==> src/rtl/fp_alu_pkg.sv <==
// Shared types for the FP32 byte-serial ALU bridge.
// Holds the bridge FSM states and the frame/result byte counts.
package fp_alu_pkg;

  localparam int FRAME_BYTES  = 8;
  localparam int RESULT_BYTES = 4;

  typedef enum logic [2:0] {
    S_IDLE,
    S_START,
    S_SEND,
    S_WAIT_DONE,
    S_RECV,
    S_RESP
  } state_e;

endpackage

==> src/rtl/fp_serial_bridge.sv <==
// Bridges a 32-bit FP add/sub request onto a byte-serial ALU.
// Ports: req_* upstream handshake, rsp_* downstream handshake,
//   alu_* byte-serial ALU link; clk, rst_n (async, active-low).
module fp_serial_bridge
  import fp_alu_pkg::*;
#(
  parameter int TIMEOUT = 8
) (
  input  logic        clk,
  input  logic        rst_n,
  input  logic        req_valid,
  output logic        req_ready,
  input  logic [31:0] req_a,
  input  logic [31:0] req_b,
  input  logic        req_op,
  output logic        rsp_valid,
  input  logic        rsp_ready,
  output logic [31:0] rsp_result,
  output logic        rsp_timeout,
  output logic        alu_start,
  output logic        alu_opcode,
  output logic [7:0]  alu_in,
  input  logic        alu_done,
  input  logic [7:0]  alu_out
);

  // One counter serves SEND bytes, WAIT_DONE cycles and RECV bytes.
  localparam int CMAX =
    (TIMEOUT > FRAME_BYTES) ? TIMEOUT : FRAME_BYTES;
  localparam int CW = $clog2(CMAX);

  localparam logic [CW-1:0] LAST_TX = CW'(FRAME_BYTES - 1);
  localparam logic [CW-1:0] LAST_RX = CW'(RESULT_BYTES - 1);
  localparam logic [CW-1:0] LAST_TO = CW'(TIMEOUT - 1);

  state_e        state_q, state_d;
  logic [CW-1:0] cnt_q, cnt_d;
  logic [31:0]   a_q, a_d;
  logic [31:0]   b_q, b_d;
  logic          op_q, op_d;
  logic [31:0]   res_q, res_d;
  logic          to_q, to_d;

  logic [63:0]   frame;
  logic [5:0]    tx_idx;
  logic [4:0]    rx_idx;

  // A occupies the low four frame bytes, B the high four.
  assign frame  = {b_q, a_q};
  assign tx_idx = {cnt_q[2:0], 3'b000};
  assign rx_idx = {cnt_q[1:0], 3'b000};

  always_ff @(posedge clk or negedge rst_n) begin
    if (!rst_n) begin
      state_q <= S_IDLE;
      cnt_q   <= '0;
      a_q     <= '0;
      b_q     <= '0;
      op_q    <= 1'b0;
      res_q   <= '0;
      to_q    <= 1'b0;
    end else begin
      state_q <= state_d;
      cnt_q   <= cnt_d;
      a_q     <= a_d;
      b_q     <= b_d;
      op_q    <= op_d;
      res_q   <= res_d;
      to_q    <= to_d;
    end
  end

  always_comb begin
    state_d     = state_q;
    cnt_d       = cnt_q;
    a_d         = a_q;
    b_d         = b_q;
    op_d        = op_q;
    res_d       = res_q;
    to_d        = to_q;
    req_ready   = 1'b0;
    rsp_valid   = 1'b0;
    rsp_result  = '0;
    rsp_timeout = 1'b0;
    alu_start   = 1'b0;
    alu_opcode  = 1'b0;
    alu_in      = '0;

    unique case (state_q)
      S_IDLE: begin
        req_ready = 1'b1;
        if (req_valid) begin
          a_d     = req_a;
          b_d     = req_b;
          op_d    = req_op;
          res_d   = '0;
          to_d    = 1'b0;
          cnt_d   = '0;
          state_d = S_START;
        end
      end
      S_START: begin
        alu_start  = 1'b1;
        alu_opcode = op_q;
        cnt_d      = '0;
        state_d    = S_SEND;
      end
      S_SEND: begin
        alu_opcode = op_q;
        alu_in     = frame[tx_idx +: 8];
        if (cnt_q == LAST_TX) begin
          cnt_d   = '0;
          state_d = S_WAIT_DONE;
        end else begin
          cnt_d = cnt_q + 1'b1;
        end
      end
      S_WAIT_DONE: begin
        alu_opcode = op_q;
        if (alu_done) begin
          cnt_d   = '0;
          state_d = S_RECV;
        end else if (cnt_q == LAST_TO) begin
          to_d    = 1'b1;
          res_d   = '0;
          cnt_d   = '0;
          state_d = S_RESP;
        end else begin
          cnt_d = cnt_q + 1'b1;
        end
      end
      S_RECV: begin
        alu_opcode          = op_q;
        res_d[rx_idx +: 8]  = alu_out;
        if (cnt_q == LAST_RX) begin
          cnt_d   = '0;
          state_d = S_RESP;
        end else begin
          cnt_d = cnt_q + 1'b1;
        end
      end
      S_RESP: begin
        rsp_valid   = 1'b1;
        rsp_result  = res_q;
        rsp_timeout = to_q;
        if (rsp_ready) begin
          state_d = S_IDLE;
        end
      end
      default: state_d = S_IDLE;
    endcase
  end

endmodule

==> config.mk <==
export PLATFORM = ihp-sg13g2
export DESIGN_NAME = fp_serial_bridge
export DESIGN_NICKNAME = d
export VERILOG_FILES = /design/src/rtl/fp_alu_pkg.sv /design/src/rtl/fp_serial_bridge.sv
export SDC_FILE = /design/constraint.sdc
export NUM_CORES = 1
export LEC_CHECK = 0
export ABC_AREA = 0
export BUFFER_PORTS_ARGS = -buffer_cell sg13g2_buf_2
export CAP_MARGIN = 5
export CORE_MARGIN = 20
export CORE_UTILIZATION = 50
export CTS_BUF_LIST = sg13g2_buf_4 sg13g2_buf_8
export CTS_CLUSTER_DIAMETER = 150
export CTS_CLUSTER_SIZE = 6
export DETAILED_ROUTE_END_ITERATION = 6
export PLACE_DENSITY = 0.76
export SLEW_MARGIN = 10
export SYNTH_ARGS = -nofsm -noshare
export SYNTH_HDL_FRONTEND = slang
export SYNTH_SLANG_ARGS = --single-unit
==> constraint.sdc <==
create_clock -name clk -period 1.1 [get_ports clk]
set_input_delay 0 -clock clk [delete_from_list [all_inputs] [get_ports clk]]
set_output_delay 0 -clock clk [all_outputs]
set_load 0.005 [all_outputs]
Word level (Yosys, flattened, before mapping). Index checks and enable logic that the tools add are counted.

Logic and storage cells: 64. Input port bits: 78. Register bits after elaboration: 104.

Add/sub/neg operators: 2. Reductions and logical operators: 10. Eq/ne operators: 14. Shift-type cells: 3. Muxes and demuxes: 28.

Operators by type and width (number): 2-to-1 mux 32 bit (4); one-hot mux 32 bit (3 select lines) (1); indexed part select 64 x 7 -> 8 bit (1); bitwise mux 32 bit (1); variable shift 8 x 7 -> 32 bit, first input constant (1); indexed part select 8 x 7 -> 32 bit (1); 2-to-1 mux 3 bit (10); one-hot mux 3 bit (6 select lines) (1); one-hot mux 3 bit (5 select lines) (1); inequality test 2 bit, second input constant (6); == test 3 x 2 -> 1 bit, second input constant (3); == test 3 bit, second input constant (3); 2-to-1 mux 1 bit (8); 2-to-1 mux 8 bit (1); AND reduction 4 bit (2); negator 5 -> 7 bit (1); AND reduction 5 bit (1); nonzero test 5 bit (1); AND reduction 2 bit (2); OR reduction 4 bit (1); adder 3 x 1 -> 3 bit, second input constant (1); == test 3 x 1 -> 1 bit, second input constant (1); logical NOT 3 bit (1); inequality test 3 bit, second input constant (1); 3 further kinds (3).

Logic depth before layout (Yosys ltp). Gate-level depths: netlist of the first run.

Depth after elaboration: 4. Gate-level depth with buffers: 7. Depth with buffers taken out: 4.

Worst setup path before layout of the first run. Ideal clock, no wire load.

Path type: register to register. Start point: register state_q[2]. End point: register res_q[24]. Cell stages (with the launch flop): 7. Path slack: 0.125 ns. Setup time: 0.121 ns. Required time: 0.979 ns. Data arrival time: 0.853 ns. Cell sequence: dfrbpq_1 buf_8 or2_1 or4_1 a22oi_1 buf_8 o21ai_1.

Word-level cells in the longest chain between the ends: 3.

Ends and longest elaborated chain: start: declaration (RTL line fp_serial_bridge.sv:36) `state_e state_q, state_d;`; start signal: assignment (RTL line fp_serial_bridge.sv:63) `state_q <= state_d;`; == test 3 x 2 -> 1 bit (tied with other cells) (RTL line fp_serial_bridge.sv:89) `unique case (state_q)`; inequality test 2 bit (no source line) or nonzero test 3 bit (tied branches); AND reduction 4 bit (no source line); end signal: assignment (RTL line fp_serial_bridge.sv:68) `res_q <= res_d;`; end: declaration (RTL line fp_serial_bridge.sv:41) `logic [31:0] res_q, res_d;`.

Parallel ways exist; a longest one is shown, timed or not. A chain may end at the register's enable or synchronous reset.

Worst setup path in the final report of the first run.
Start point: register state_q[0]. End point: output port rsp_result[16].

Word-level cells in the longest chain between the ends: 2.

Ends and longest elaborated chain: == test 3 bit (RTL line fp_serial_bridge.sv:89); 2-to-1 mux 32 bit (RTL line fp_serial_bridge.sv:89); end: declaration (RTL line fp_serial_bridge.sv:18) `output logic [31:0] rsp_result,`.

No other way between the ends.

==> results.toml, run 1 <==
[yosys]
ys_seq_elements = 104
syn-mean-instance-area_sq_um = 20.79
yosysSeqAreaShare_pct = 54.94
synth_warnings = 1
synth.lib_cells_used.distinct = 24
synth_area_sq_mm = 0.009273
synthesized_instance_count = 446
syn-num-nets = 524

[die]
core_region_area_sq_mm = 0.01797
ios = 123
dieHeight_microns = 176.2
starting_utilization_of_the_core_area_pct = 51.60
die_area_sq_mm = 0.03104
site_rows = 35
die_width_microns = 176.2
tap_cells = 0

[min_path]
hold_path_class = "input pin to register"

[route]
metal4WireLength_microns = 830
drt-metal2-wl_microns = 12310
routed_wirelength_microns = 22040
first_pass_iters = 4
ant_nets = 0
iteration_0_drc_count_of_the_detailed_router = 235
route.metal3.wl_microns = 8900
vias_after_detailed_routing = 4401
detail_route.vias_per_cell = 5.907
route.detailed.wl_per_inst_microns = 29.58
detail_route.drc_violations = 0

[timing]
number_of_max_fanout_violations_in_the_final_report = 1
finClkSkew_ns = 0.004465
tightestPinTransition_ns = 0.2601
layout_worst_path_cycle_share_pct = 106.9
max_freq_ghz = 0.8501
slew_headroom_pct = 89.63
drv_slew = 0
worst_hold_slack_ns = 0.2195
hold_violations = 0
timing.final.setup_violations = 78
min_period_ns = 1.176
unrepaired_setup_endpoints_after_global_routing = "yes"
setup_slack_ns = -0.07637

[cts]
worst_setup_hold_path_clk_slew_ns = 0.04
cts_made_buffers = 17
insertion_delay_ns = 0.33
clock_sink_count = 104
cts-root-to-sink-buffers = 2
cts_root_buffer = "sg13g2_buf_4"
h-tree-depth = 4
cts_tree = "built"

[placement]
dp_slack_ns = -0.01549
numPortBuffers = 122
place_congestion = 0.5580
hpwlAfterDp_microns = 14760

[cells_and_area]
area.growth.synth_to_final_pct = 42.32
num_antenna_cells = 0
filler_cell_count = 687
final_core_utilization_pct = 73.44
post_route_cells_drive_above_1_share_pct = 30.74
multi_input_comb_area_sq_mm = 0.003589
num-nets-final = 817
sequential_cell_area_sq_mm = 0.005104

[worst_setup_path]
setup.worst_path.class = "register to output pin"
timing.critical_path.arrival_ns = 1.18
worst_setup_path_start_kind = "register"
crit_path_end_kind = "output pin"
worst_ep_required_time_ns = 1.10
path_max_fanout = 8

[power_and_ir_drop]
p_leak_uw = 0.4434
max-vdd-ir-drop_mv = 19.93
power.density_mw_per_mm2 = 1224

[grt]
first_pass_grt_wire_length_microns = 32540
largest_net_degree_at_the_start_of_global_routing = 17
gr-usage-all-layers_pct = 9.374
antenna_found_initial = 0
first_global_vias = 4548
global_route_overflow = 0

[run]
cap_violations = 0

[run_status]
run_status = "finished, violations left"
violated_checks = "max-fanout violations, negative setup slack"
power by group:
group | internal [uW] | switching, uW | total [uW]
clock | 1120 | 923 | 2040
combinational | 3540 | 2370 | 5910
sequential | 7530 | 663 | 8190
cells in the final DEF, fill, tap and decap left out, drive strengths merged, types with 5 or more instances in the layout:
| cell type | synthesis | layout |
|---|---|---|
| buf | 29 | 243 |
| dfrbpq | 104 | 104 |
| dlygate4sd3 | 0 | 77 |
| mux2 | 66 | 66 |
| nand2 | 56 | 56 |
| inv | 38 | 46 |
| o21ai | 42 | 42 |
| and2 | 36 | 36 |
| mux4 | 16 | 16 |
| a21oi | 15 | 15 |
| nor2b | 12 | 12 |
| nor2 | 9 | 9 |
| nor3 | 9 | 9 |
| a22oi | 5 | 5 |
worst paths after layout:
check	slack, ns	cells past startpoint	start	endpoint
min in group asynchronous	0.27	2	rst_n	a_q[4]$_DFFE_PN0P_
max	-0.08	8	state_q[0]$_DFFE_PN0P_	rsp_result[16]
min	0.22	3	req_b[8]	b_q[8]$_DFFE_PN0P_
max reg2reg	-0.07	10	state_q[0]$_DFFE_PN0P_	state_q[0]$_DFFE_PN0P_
min reg2reg	0.30	2	res_q[14]$_DFFE_PN0P_	res_q[14]$_DFFE_PN0P_
max in group asynchronous	0.38	4	rst_n	b_q[23]$_DFFE_PN0P_
per-layer routing:
metal	share of wire [%]	vias to the layer above	GRT usage (%)
Metal4	3.8	0	0.2787
Metal1	-	2216	-
Metal3	40	134	13.10
Metal5	0	-	0
Metal2	56	2051	25.70
repair_timing:
action | in CTS | in global routing
setup buffers | 24 | 11
endpoints found under the setup margin | 67 | 137
gates resized for setup | 57 | 39
cloned | 0 | 0
endpoints found under the hold margin | 104 | 0
pin swaps | 12 | 11
hold buffers | 77 | 0
registers in the layout (all words and copies together) (netlist names):
register,cells
a_q,32
b_q,32
cnt_q,3
op_q,1
res_q,32
state_q,3
to_q,1
logic make-up after synthesis:
logic type             count (synthesis)  synth area share, %
AOI/OAI and AO/OA                     64                6.474
and+or+nand+nor                      129                11.76
buffers and inverters                 67                7.337
DFF                                  104                54.94
muxes                                 82                19.49
critical path, cell delays in order (launching register included):
cell and delay [ns]:
sg13g2_dfrbpq_2 0.20, sg13g2_buf_8 0.08, sg13g2_inv_4 0.02, sg13g2_nor3_2 0.11, sg13g2_buf_8 0.11, sg13g2_buf_16 0.07, sg13g2_buf_16 0.06, sg13g2_and2_1 0.09
sg13g2_buf_2 0.09
stage by stage:
stage | cells | TNS, ns | area [sq um] | total power [uW]
2_1_floorplan | 446 | 0 | 9273 | 11480
3_3_place_gp | 611 | 0 | 10630 | 12540
3_5_place_dp | 611 | -0.1356 | 10630 | 12700
4_1_cts | 737 | -2.457 | 12900 | 15590
5_1_grt | 745 | -8.630 | 13200 | 16820
6_report | 745 | -1.991 | 13200 | 16150
layout make-up:
class | instances | area share [%]
Clock buffer | 17 | 2.969
Clock inverter | 8 | 0.3299
Inverter | 38 | 1.663
Multi-Input combinational cell | 275 | 27.19
Sequential cell | 104 | 38.67
Timing Repair Buffer | 303 | 29.17
synth_stat cells, drive strengths merged:
library cell | instances | area share [%]
nor2b | 12 | 1.2
mux2 | 66 | 13
nand2b | 4 | 0.39
mux4 | 16 | 6.6
and2 | 36 | 3.5
nor2 | 9 | 0.74
a221oi | 2 | 0.31
nand2 | 56 | 4.4
o21ai | 42 | 4.1
a21oi | 15 | 1.5
a22oi | 5 | 0.58
or2 | 2 | 0.20
or4 | 1 | 0.16
buf | 29 | 5.1
inv | 38 | 2.2
dfrbpq | 104 | 55
nor3 | 9 | 1.1
Power figures use the tool's default switching activity.
==> inputs of run 2 (changes only) <==
Settings changed: SETUP_SLACK_MARGIN set to 0.2.
==> run 2 against run 1 <==
Net effect: the run still ends with max-fanout violations, negative setup slack unresolved; sequential power rose by 1%; critical path depth fell by 2; setup slack got worse by 0.068 ns; register-to-register slack got worse by 0.07 ns; via count rose by 6.0%; first-iteration DRC count rose by 39%.
==> results.toml, run 2 (synthesis gave the netlist of run 1 again) <==
[run_status]
run_status = "finished, violations left"
violated_checks = "max-fanout violations, negative setup slack"

[placement]
hpwlAfterDp_microns = 14680
place.detailed.instances = 607
place_congestion = 0.5555
postPlaceCellArea_sq_mm = 0.01056
numPortBuffers = 122

[die]
ios = 123
core_region_area_sq_mm = 0.01797
tap_cells = 0
die_area_sq_mm = 0.03104
die_width_microns = 176.2
dieHeight_microns = 176.2
starting_utilization_of_the_core_area_pct = 51.60
site_rows = 35

[cts]
worst_setup_hold_path_clk_slew_ns = 0.04
clock_sink_count = 104
h-tree-depth = 4
cts_tree = "built"
cts_root_buffer = "sg13g2_buf_4"
cts-root-to-sink-buffers = 2
insertion_delay_ns = 0.35
cts_made_buffers = 17

[power_and_ir_drop]
p_leak_uw = 0.4261
power.density_mw_per_mm2 = 1254
total_power_uw = 17410
max-vdd-ir-drop_mv = 17.82

[timing]
worst_hold_slack_ns = 0.05985
layout_worst_path_cycle_share_pct = 113.2
max_freq_ghz = 0.8034
hold_violations = 0
finClkSkew_ns = 0.007638
number_of_max_fanout_violations_in_the_final_report = 1
unrepaired_setup_endpoints_after_global_routing = "yes"
timing.final.setup_violations = 143
drv_slew = 0
min_period_ns = 1.245
setup_slack_ns = -0.1447
tightestPinTransition_ns = 0.2748
slew_headroom_pct = 89.04

[route]
detail_route.drc_violations = 0
iteration_0_drc_count_of_the_detailed_router = 326
route.detailed.wl_per_inst_microns = 33.82
first_pass_iters = 4
vias_after_detailed_routing = 4664
routed_wirelength_microns = 25640
detail_route.vias_per_cell = 6.153
ant_nets = 0

[run]
cap_violations = 0

[worst_setup_path]
setup.worst_path.class = "register to register"
worst_setup_path_start_kind = "register"
path_max_fanout = 8
timing.critical_path.arrival_ns = 1.46
crit_path_end_kind = "register"
worst_ep_required_time_ns = 1.32

[min_path]
hold_path_class = "input pin to register"

[grt]
gr-usage-all-layers_pct = 10.24
first_global_vias = 4755
first_pass_grt_wire_length_microns = 35220
antenna_found_initial = 0
global_route_overflow = 0
largest_net_degree_at_the_start_of_global_routing = 17

[cells_and_area]
filler_cell_count = 592
num-nets-final = 830
num_antenna_cells = 0
layout.cells.most_common = "sg13g2_buf_2"
post_layout_instance_area_sq_mm = 0.01389
area.growth.synth_to_final_pct = 49.74
final_cell_mix = "143 x sg13g2_buf_2, 99 x sg13g2_dfrbpq_1, 77 x sg13g2_dlygate4sd3_1, 66 x sg13g2_mux2_1, 49 x sg13g2_buf_8"
top_regs = "a_q x32, b_q x32, res_q x32"
post_route_cells_drive_above_1_share_pct = 35.88
post_layout_nonfiller_instances = 758
[run 2: changes by cell type in the layout (fill, tap and decap cells not counted), sizes merged]
cell	before	now
buf	243	256
[run 2: path summary, 6_finish.rpt]
path                                   startpoint                    end  slack (ns)  cells after the start
max reg2reg                state_q[2]$_DFFE_PN0P_  res_q[29]$_DFFE_PN0P_       -0.14                      6
min                                     req_valid       to_q$_DFFE_PN0P_        0.06                      5
min in group asynchronous                   rst_n     a_q[4]$_DFFE_PN0P_        0.28                      2
max in group asynchronous                   rst_n    b_q[30]$_DFFE_PN0P_        0.35                      4
max                        state_q[2]$_DFFE_PN0P_  res_q[29]$_DFFE_PN0P_       -0.14                      6
min reg2reg                 res_q[28]$_DFFE_PN0P_  res_q[28]$_DFFE_PN0P_        0.30                      2
[run 2: through the flow]
step | utilization [%] | setup WS (ns) | TNS (ns)
after floorplan | - | 0.1461 | 0
after global placement | 58.76 | 0.06650 | 0
final | 77.26 | -0.1447 | -8.165
after global routing | 77.26 | -0.1786 | -16.38
after detailed placement | 58.76 | 0.02432 | 0
after CTS | 74.63 | -0.08762 | -1.976
[run 2: power by group]
part	total [uW]	internal, uW	switching [uW]
registers	8270	7530	738
logic	7050	4220	2830
clock network	2100	1120	977
total	17400	12900	4540
[run 2: critical path: stages, from the launching register on]
cell and delay (ns):
sg13g2_dfrbpq_2 0.21, sg13g2_buf_8 0.09, sg13g2_or2_1 0.16, sg13g2_or4_1 0.29, sg13g2_a22oi_1 0.17, sg13g2_buf_8 0.13, sg13g2_o21ai_1 0.07
[run 2: area by class of cell]
| cell class | count | area, sq um | share of cell area (%) |
|---|---|---|---|
| Multi-Input combinational cell | 275 | 3694 | 26.60 |
| Inverter | 38 | 215.9 | 1.555 |
| Clock inverter | 8 | 43.55 | 0.3136 |
| Timing Repair Buffer | 316 | 4436 | 31.95 |
| Clock buffer | 17 | 391.9 | 2.822 |
| Sequential cell | 104 | 5104 | 36.76 |
[run 2: per-layer routing]
layer	global-route usage, %	vias to the layer above	wire length (microns)
Metal3	14.49	200	10030
Metal1	-	2235	-
Metal2	27.62	2229	14070
Metal4	0.5134	0	1541
Metal5	0	-	0
[run 2: timing repair]
action                                  4_1_cts  5_1_grt
hold buffers                                 77        0
endpoints found under the setup margin      137      149
pin swaps                                    22       21
setup buffers                                31       18
hold endpoints to repair                    106        0
gates resized for setup                     129       39
==> inputs of run 3 (changes only) <==
Settings changed: CTS_BUF_LIST sg13g2_buf_4 sg13g2_buf_8 to sg13g2_buf_8.
==> run 3 against run 2 <==
Net effect: the flow still finishes with violations (max-fanout violations, negative setup slack); via count fell by 2.5%; setup slack better by 0.046 ns; sequential power about the same.
==> results.toml, run 3 (synthesis gave the netlist of run 1 again) <==
[grt]
groute.layer.metal3.usage_pct = 14.42
antenna_found_initial = 0
first_global_vias = 4694
globalRoute.busiestLayer = "Metal2"
global_routing_usage_on_metal2_pct = 26.82
global_route_overflow = 0
first_pass_grt_wire_length_microns = 34330
gr-usage-all-layers_pct = 9.999
metal4_usage_pct = 0.3081
largest_net_degree_at_the_start_of_global_routing = 17

[worst_setup_path]
slowest_delay_ns = 0.21
path_max_fanout = 8
worst_ep_required_time_ns = 1.21
cpMaxStageDelayCell = "sg13g2_dfrbpq_2"
crit_path_end_kind = "register"
crit_chain = "nand2b_2, nor3_2, buf_1, buf_2, buf_8, buf_16, mux2_1"
timing.critical_path.arrival_ns = 1.31
worst_setup_path_start_kind = "register"
setup.worst_path.class = "register to register"

[route]
detail_route.vias_per_cell = 6.179
iteration_0_drc_count_of_the_detailed_router = 325
detail_route.drc_violations = 0
first_pass_iters = 4
vias_after_detailed_routing = 4548
ant_nets = 0
route.detailed.wl_per_inst_microns = 33.30
routed_wirelength_microns = 24510

[timing]
timing.final.setup_violations = 27
drv_slew = 0
slew_headroom_pct = 89.41
max_freq_ghz = 0.8343
tightestPinTransition_ns = 0.2656
setup_slack_ns = -0.09865
finClkSkew_ns = 0.004876
min_period_ns = 1.199
worst_hold_slack_ns = 0.02343
unrepaired_setup_endpoints_after_global_routing = "yes"
layout_worst_path_cycle_share_pct = 109.0
number_of_max_fanout_violations_in_the_final_report = 1
hold_violations = 0
setup-tns-final_ns = -1.244

[cells_and_area]
num_antenna_cells = 0
num-nets-final = 808
final_cell_mix = "142 x sg13g2_buf_2, 99 x sg13g2_dfrbpq_1, 65 x sg13g2_mux2_1, 65 x sg13g2_dlygate4sd3_1"
layout.cells.most_common = "sg13g2_buf_2"
post_route_cells_drive_above_1_share_pct = 34.92
multi_input_comb_area_sq_mm = 0.003661
filler_cell_count = 651
area.growth.synth_to_final_pct = 44.98
sequential_cell_area_sq_mm = 0.005104
post_layout_instance_area_sq_mm = 0.01344
top_regs = "a_q x32, b_q x32, res_q x32"
post_layout_nonfiller_instances = 736

[placement]
postPlaceCellArea_sq_mm = 0.01056
place_congestion = 0.5555
place.detailed.instances = 607
hpwlAfterDp_microns = 14680
numPortBuffers = 122

[cts]
cts_made_buffers = 17
h-tree-depth = 4
insertion_delay_ns = 0.23
clock_sink_count = 104
cts-root-to-sink-buffers = 2
worst_setup_hold_path_clk_slew_ns = 0.04
cts_tree = "built"
cts_root_buffer = "sg13g2_buf_8"

[run_status]
run_status = "finished, violations left"
violated_checks = "max-fanout violations, negative setup slack"

[die]
ios = 123
starting_utilization_of_the_core_area_pct = 51.60
core_region_area_sq_mm = 0.01797
dieHeight_microns = 176.2
site_rows = 35
die_area_sq_mm = 0.03104
die_width_microns = 176.2
tap_cells = 0

[run]
cap_violations = 0

[power_and_ir_drop]
total_power_uw = 17020
p_leak_uw = 0.4380
power.density_mw_per_mm2 = 1266
max-vdd-ir-drop_mv = 15.53

[min_path]
hold_path_class = "input pin to asynchronous set/reset pin"
run 3: cell types whose count changed in the layout (fill, tap and decap cells not counted), moves of 4 or more:
cell | before | now
sg13g2_nor2b_2 | 12 | 8
sg13g2_dlygate4sd3_1 | 77 | 65
sg13g2_buf_1 | 42 | 38
sg13g2_nor2b_1 | 0 | 4
sg13g2_buf_8 | 49 | 45
run 3: where the power goes:
part           switching (uW)  internal, uW
Sequential                753          7540
Combinational            2660          3940
Clock                     969          1150
Total                    4390         12600
run 3: per-layer routing:
metal	part of all wire (%)	vias to the layer above	routed length [microns]
Metal1	-	2186	-
Metal2	55	2194	13580
Metal3	40	168	9710
Metal4	5.0	0	1221
Metal5	0	-	0
run 3: layout make-up:
cell class,count,area share [%]
flip-flops and latches,104,37.96
repair buffers,294,29.92
multi-input cells,275,27.23
clock buffers,17,2.982
inverters,38,1.579
clock inverters,8,0.3239
run 3: path summary, 6_finish.rpt:
path,start,endpoint,slack (ns),cells past startpoint
max,state_q[0]$_DFFE_PN0P_,b_q[21]$_DFFE_PN0P_,-0.1,7
min,rst_n,a_q[4]$_DFFE_PN0P_,0.02,1
max reg2reg,state_q[0]$_DFFE_PN0P_,b_q[21]$_DFFE_PN0P_,-0.1,7
min reg2reg,res_q[11]$_DFFE_PN0P_,res_q[11]$_DFFE_PN0P_,0.30,2
max in group asynchronous,rst_n,b_q[18]$_DFFE_PN0P_,0.60,3
min in group clk,alu_out[1],res_q[1]$_DFFE_PN0P_,0.04,4
run 3: through the flow:
stage | utilization, % | setup slack, ns
after floorplan | - | 0.1461
after global placement | 58.76 | 0.06650
after detailed placement | 58.76 | 0.02432
after CTS | 72.62 | 0.006390
after global routing | 74.81 | -0.1290
final | 74.81 | -0.09865
run 3: worst max-delay path, delay by kind of cell, from the launching register on:
family	cells	cell delay [ns]
buffers and inverters	4	0.39
DFF	1	0.21
muxes	1	0.18
and+or+nand+nor	2	0.27
run 3: repair_timing:
item	CTS	global route
setup endpoints to repair	137	148
hold endpoints to repair	65	0
setup buffers	24	15
hold buffers	65	0
pin swaps	21	26
gates resized for setup	101	40
